**src/rtl/clk_manager.sv**
```systemverilog
// ---------------------------------------------------------------------------
// clk_manager
//
// Sits between the iCE40 PLL primitive and the rest of the design. It runs on
// the PLL reference clock, not on the PLL output. Its jobs are:
//   - sequence the PLL reset (RESETB is active-low)
//   - synchronise and filter the asynchronous LOCK signal
//   - hold the downstream design in reset until the PLL clock can be trusted
//   - detect lock loss, or accept a request, and re-sequence the PLL
//   - generate NUM_CH runtime-programmable clock-enable strobes
//
// Ports:
//   clk           in   reference clock
//   reset         in   synchronous, active-high
//   pll_lock      in   PLL LOCK, asynchronous
//   relock_req    in   single-cycle request to force a re-lock (RUN only)
//   div_cfg       in   channel i divisor at [i*DIV_WIDTH +: DIV_WIDTH]
//   pll_resetb    out  PLL RESETB, active-low
//   sys_reset     out  synchronous active-high reset for downstream logic
//   ready         out  high while in RUN
//   ch_en         out  per-channel one-cycle enable strobes
//   relock_count  out  saturating count of re-lock sequences since reset
// ---------------------------------------------------------------------------
module clk_manager #(
    parameter int NUM_CH              = 2,
    parameter int DIV_WIDTH           = 8,
    parameter int PLL_RST_CYCLES      = 16,
    parameter int LOCK_STABLE_CYCLES  = 64,
    parameter int LOCK_LOSS_FILTER    = 4,
    parameter int LOCK_TIMEOUT_CYCLES = 4096
) (
    input  logic                        clk,
    input  logic                        reset,
    input  logic                        pll_lock,
    input  logic                        relock_req,
    input  logic [NUM_CH*DIV_WIDTH-1:0] div_cfg,
    output logic                        pll_resetb,
    output logic                        sys_reset,
    output logic                        ready,
    output logic [NUM_CH-1:0]           ch_en,
    output logic [7:0]                  relock_count
);

    // One timer serves both the PLL reset hold and the lock timeout. One
    // filter counter serves both the stable-lock count and the loss count.
    localparam int TIMER_MAX = (PLL_RST_CYCLES > LOCK_TIMEOUT_CYCLES) ?
                               PLL_RST_CYCLES : LOCK_TIMEOUT_CYCLES;
    localparam int FILT_MAX  = (LOCK_STABLE_CYCLES > LOCK_LOSS_FILTER) ?
                               LOCK_STABLE_CYCLES : LOCK_LOSS_FILTER;
    localparam int TIMER_W   = $clog2(TIMER_MAX + 1);
    localparam int FILT_W    = $clog2(FILT_MAX + 1);

    // Each state advances on the edge where its counter would reach its
    // limit, so the compare is made against limit-1.
    localparam logic [TIMER_W-1:0] RST_LAST     = TIMER_W'(PLL_RST_CYCLES - 1);
    localparam logic [TIMER_W-1:0] TIMEOUT_LAST = TIMER_W'(LOCK_TIMEOUT_CYCLES - 1);
    localparam logic [FILT_W-1:0]  STABLE_LAST  = FILT_W'(LOCK_STABLE_CYCLES - 1);
    localparam logic [FILT_W-1:0]  LOSS_LAST    = FILT_W'(LOCK_LOSS_FILTER - 1);

    typedef enum logic [1:0] {
        ST_PLL_RST   = 2'd0,
        ST_WAIT_LOCK = 2'd1,
        ST_RUN       = 2'd2
    } state_t;

    state_t               state_q, state_d;
    logic [TIMER_W-1:0]   timer_q, timer_d;
    logic [FILT_W-1:0]    filt_q, filt_d;
    logic                 sync1_q, sync1_d;
    logic                 lock_s_q, lock_s_d;
    logic [7:0]           relock_count_q, relock_count_d;
    logic                 pll_resetb_q, pll_resetb_d;
    logic                 sys_reset_q, sys_reset_d;
    logic                 ready_q, ready_d;
    logic                 relock_event;
    logic                 run_next;
    logic                 run_entry;

    // LOCK is meaningless while the PLL is held in reset, so the synchroniser
    // is flushed in PLL_RST. Lock qualification therefore always pays the
    // full two-flop latency after RESETB rises.
    always_comb begin
        sync1_d  = 1'b0;
        lock_s_d = 1'b0;
        if (state_q != ST_PLL_RST) begin
            sync1_d  = pll_lock;
            lock_s_d = sync1_q;
        end
    end

    always_comb begin
        state_d        = state_q;
        timer_d        = timer_q + TIMER_W'(1);
        filt_d         = filt_q;
        relock_count_d = relock_count_q;
        relock_event   = 1'b0;

        case (state_q)
            ST_PLL_RST: begin
                if (timer_q == RST_LAST) begin
                    state_d = ST_WAIT_LOCK;
                end
            end
            ST_WAIT_LOCK: begin
                filt_d = lock_s_q ? (filt_q + FILT_W'(1)) : '0;
                // A qualified lock wins over a timeout on the same edge.
                if (lock_s_q && (filt_q == STABLE_LAST)) begin
                    state_d = ST_RUN;
                end else if (timer_q == TIMEOUT_LAST) begin
                    state_d = ST_PLL_RST;
                end
            end
            ST_RUN: begin
                timer_d = '0;
                filt_d  = lock_s_q ? '0 : (filt_q + FILT_W'(1));
                // Loss and request may coincide; it is a single re-lock.
                if ((!lock_s_q && (filt_q == LOSS_LAST)) || relock_req) begin
                    state_d      = ST_PLL_RST;
                    relock_event = 1'b1;
                end
            end
            default: begin
                state_d = ST_PLL_RST;
            end
        endcase

        if (state_d != state_q) begin
            timer_d = '0;
            filt_d  = '0;
        end

        if (relock_event && (relock_count_q != 8'hFF)) begin
            relock_count_d = relock_count_q + 8'd1;
        end

        // Outputs are decoded from the next state so they change on the
        // same edge as the state register.
        pll_resetb_d = (state_d != ST_PLL_RST);
        sys_reset_d  = (state_d != ST_RUN);
        ready_d      = (state_d == ST_RUN);
    end

    assign run_next  = (state_d == ST_RUN);
    assign run_entry = (state_q != ST_RUN) && (state_d == ST_RUN);

    always_ff @(posedge clk) begin
        if (reset) begin
            state_q        <= ST_PLL_RST;
            timer_q        <= '0;
            filt_q         <= '0;
            sync1_q        <= 1'b0;
            lock_s_q       <= 1'b0;
            relock_count_q <= '0;
            pll_resetb_q   <= 1'b0;
            sys_reset_q    <= 1'b1;
            ready_q        <= 1'b0;
        end else begin
            state_q        <= state_d;
            timer_q        <= timer_d;
            filt_q         <= filt_d;
            sync1_q        <= sync1_d;
            lock_s_q       <= lock_s_d;
            relock_count_q <= relock_count_d;
            pll_resetb_q   <= pll_resetb_d;
            sys_reset_q    <= sys_reset_d;
            ready_q        <= ready_d;
        end
    end

    assign pll_resetb   = pll_resetb_q;
    assign sys_reset    = sys_reset_q;
    assign ready        = ready_q;
    assign relock_count = relock_count_q;

    // Clock-enable dividers. cnt_q is the position of the current RUN cycle
    // within the divide period. The first RUN cycle always strobes; after
    // that a strobe fires when the previous position has reached the live
    // divisor, so lowering the divisor below the count wraps immediately.
    genvar gi;
    generate
        for (gi = 0; gi < NUM_CH; gi++) begin : g_ch
            logic [DIV_WIDTH-1:0] div_val;
            logic [DIV_WIDTH-1:0] cnt_q, cnt_d;
            logic                 en_q, en_d;

            assign div_val = div_cfg[gi*DIV_WIDTH +: DIV_WIDTH];

            always_comb begin
                cnt_d = '0;
                en_d  = 1'b0;
                if (run_next) begin
                    if (run_entry || (cnt_q >= div_val)) begin
                        cnt_d = '0;
                        en_d  = 1'b1;
                    end else begin
                        cnt_d = cnt_q + DIV_WIDTH'(1);
                    end
                end
            end

            always_ff @(posedge clk) begin
                if (reset) begin
                    cnt_q <= '0;
                    en_q  <= 1'b0;
                end else begin
                    cnt_q <= cnt_d;
                    en_q  <= en_d;
                end
            end

            assign ch_en[gi] = en_q;
        end
    endgenerate

endmodule
```
**config.mk**
```make
export PLATFORM = ihp-sg13g2
export DESIGN_NAME = clk_manager
export DESIGN_NICKNAME = d
export VERILOG_FILES = /design/src/rtl/clk_manager.sv
export SDC_FILE = /design/constraint.sdc
export NUM_CORES = 1
export LEC_CHECK = 0
export BUFFER_PORTS_ARGS = -buffer_cell sg13g2_buf_2
export CAP_MARGIN = 20
export CELL_PAD_IN_SITES_DETAIL_PLACEMENT = 0
export CELL_PAD_IN_SITES_GLOBAL_PLACEMENT = 2
export CORE_UTILIZATION = 39
export DETAILED_ROUTE_END_ITERATION = 10
export PLACE_DENSITY_LB_ADDON = 0.1
export SETUP_SLACK_MARGIN = 0.1
export SKIP_LAST_GASP = 1
export SLEW_MARGIN = 25
export SYNTH_ARGS = -nofsm -noshare
export SYNTH_HDL_FRONTEND = slang
export SYNTH_SLANG_ARGS = --single-unit
```
**constraint.sdc**
```tcl
create_clock -name clk -period 1.5 [get_ports clk]
set_input_delay 0.3 -clock clk [delete_from_list [all_inputs] [get_ports clk]]
set_output_delay 0.3 -clock clk [all_outputs]
set_load 0.01 [all_outputs]
```
==> out/qor.yml <==
cts:
  root_buffer: "buf_4"
  cts_buffer_depth: 2
  holdBufCountCts: 0
  cts_tree: "done"
  cts.sinks: 52
  clk_latency_ps: 240
  clk_pin_slew_ps: 50
  cts_buffers: 9
  htree_levels: 3
placed_design:
  dp_cells: 446
  place_congestion: 0.4729
  hpwl_um: 7017
  postPlaceCellArea_um2: 6225
  io_buffers: 32
route:
  remaining_drc_errors: 0
  wl_metal2_um: 5049
  dr_wl_metal3_um: 4144
  ant_nets: 0
  drt_iter0_markers: 158
  via_per_inst: 5.587
  wirelength_um: 9439
  wl_metal4_um: 245
  routedWlPerCell_um: 20.00
  dr.pass1.iters: 4
  vias: 2637
layout:
  antennaDiodeCount: 0
  nets: 490
  drive_gt1_share_pct: 15.89
  area_growth_pct: 16.91
  fin_cells: 472
  fin_area_um2: 6512
  n_fill_cell: 873
flow_run:
  maxCapViolations: 0
worst_setup_path:
  slowest_stage: "or4_1"
  crit_family: "simple AND/OR/NAND/NOR gates"
  arrival_ps: 1390
  r2r_slack_ps: 220
  end_kind: "flip-flop"
  worstSetupStartpointType: "flip-flop"
  crit_fanout: 6
  crit_type: "reg2reg"
  critPathMaxStageDelay_ps: 240
  critPathBufInv: 2
  required_ps: 1610
  cp_cell_sequence: "or4_1 > nor3_2 > buf_1 > o21ai_1 > buf_4 > nor2_2 > nand4_1 > a21oi_1"
synth:
  syn-instance-count: 353
  syn_area_per_cell_um2: 15.78
  synth_ff_type: "dfrbpq_1"
  yosys_warnings: 1
  synth_area_um2: 5570
  ys_types: 38
  ys_seq_area_share_pct: 45.73
  ys_ff_latch: 52
timing:
  worstMarginPinSlew_ps: 283.9
  post-route-min-period_ps: 1278
  max_freq_ghz: 0.7823
  finalClockSkew_ps: 5.780
  maxSlewHeadroom_pct: 88.68
  whs_ps: 204.8
  final-setup-viol-count: 0
  drv_fanout: 0
  rsz0062_at_grt: "false"
  fin_tns_setup_ps: 0
  hold_viol_final: 0
  finalCritPeriodShare_pct: 85.22
  slew_violations: 0
outcome:
  status: "finished, final reports clean"
die:
  initial_utilization_pct: 39.93
  n_tap_cell: 0
  fp.dieArea_um2: 23870
  coreArea_um2: 13950
  die-width_um: 154.5
  io_pins: 33
  core.rowCount: 31
  die_h_um: 154.5
pwr:
  vdd_drop_max_mv: 5.082
  leakage_nw: 480.6
  power_density_nw_per_um2: 383.9
hold_path:
  min_path_type: "in2reg"
grt:
  grt_max_degree: 9
  grt-ovfl-total: 0
  grt_pass1_wl_um: 15670
  grt_use_total_pct: 5.674
  grt_pass1_vias: 2681
  antenna_found_initial: 0
[worst paths after layout]
kind	from	endpoint	depth (start not counted)
worst min register to register	sync1_q$_SDFF_PP0_	lock_s_q$_SDFF_PP0_	1
worst max register to register	filt_q[4]$_SDFFE_PP0P_	relock_count[7]$_SDFFE_PP0P_	8
worst min-delay path	pll_lock	sync1_q$_SDFF_PP0_	2
worst max-delay path	filt_q[4]$_SDFFE_PP0P_	relock_count[7]$_SDFFE_PP0P_	8
[worst reg2reg max path: stages (launching register included)]
cell      delay [ps]
dfrbpq_1         220
or4_1            240
nor3_2           130
buf_1            120
o21ai_1           80
buf_4            100
nor2_2            60
nand4_1          130
a21oi_1           90
[final cells by class]
type / instances / area [µm²] / share of cell area [%]
timing repair buffer: 68 / 575.2 / 8.833
sequential: 52 / 2558 / 39.29
clock inverter: 4 / 21.77 / 0.3344
clock buffer: 9 / 130.6 / 2.006
tie: 52 / 377.4 / 5.795
multi-input combinational: 268 / 2743 / 42.13
inverter: 19 / 105.2 / 1.616
[stage by stage]
step | power (W) | utilization (%) | setup WS [ps]
2_1_floorplan | 0.001959 | - | 339.9
3_3_place_gp | 0.001984 | 44.63 | 118.8
3_5_place_dp | 0.001984 | 44.63 | 107.5
4_1_cts | 0.002523 | 45.80 | 113.0
5_1_grt | 0.002587 | 46.68 | 100.5
6_report | 0.002500 | 46.68 | 221.7
[cell usage in the layout (no fill, tap or decap), types with 17 or more instances in the layout]
cell type  netlist  layout
nor3_1          26      26
tiehi            1      52
buf_1            6      29
o21ai_1         37      37
nor2_1          30      30
nand3_1         17      17
buf_2            3      37
xnor2_1         19      19
a21oi_1         17      17
dfrbpq_1        52      46
inv_1           18      22
[registers in the layout (all words and copies together) (netlist names)]
name / count
g_ch.cnt_q: 16
g_ch.en_q: 2
timer_q: 13
lock_s_q: 1
sync1_q: 1
relock_count: 8
pll_resetb: 1
filt_q: 7
sys_reset: 1
state_q: 2
[cell families after synthesis]
| family | synth area share (%) |
|---|---|
| xor+xnor | 8.600 |
| flops | 45.73 |
| mux | 0.3257 |
| other cells | 0.1303 |
| simple gates | 29.54 |
| compound gates | 10.58 |
| buf+inv | 5.082 |
[per-layer routing]
layer / global-route usage [%] / part of all wire (%) / vias up
Metal3: 8.936 / 44 / 39
Metal2: 14.39 / 53 / 1161
Metal4: 0 / 2.6 / 0
Metal5: 0 / 0 / -
Metal1: - / - / 1437
[cells in the mapped netlist (3+ instances only)]
| cell type | number | share of area (%) |
|---|---|---|
| a21oi_1 | 17 | 2.8 |
| a22oi_1 | 4 | 0.78 |
| and2_1 | 6 | 0.98 |
| and4_1 | 6 | 1.6 |
| buf_1 | 6 | 0.78 |
| buf_2 | 3 | 0.49 |
| dfrbpq_1 | 52 | 46 |
| inv_1 | 18 | 1.8 |
| nand2_1 | 14 | 1.8 |
| nand2b_1 | 15 | 2.4 |
| nand3_1 | 17 | 2.8 |
| nand4_1 | 10 | 2.0 |
| nor2_1 | 30 | 3.9 |
| nor2_2 | 6 | 1.2 |
| nor2b_1 | 10 | 1.6 |
| nor3_1 | 26 | 4.2 |
| nor3_2 | 6 | 1.8 |
| nor4_1 | 7 | 1.4 |
| o21ai_1 | 37 | 6.0 |
| or2_1 | 9 | 1.5 |
| xnor2_1 | 19 | 5.0 |
| xor2_1 | 14 | 3.6 |
[report_power, final]
group          switching [W]  internal, W
Sequential        0.00000507      0.00187
Combinational      0.0000517    0.0000317
Clock               0.000311     0.000230
[repair_timing]
item / in CTS / in global routing
gates resized for setup: 1 / 10
setup endpoints to repair: 2 / 30
pin swaps: 0 / 6
hold endpoints to repair: 0 / 0
gates cloned: 0 / 0
setup buffers: 0 / 13
(Power assumes the default switching activity.)
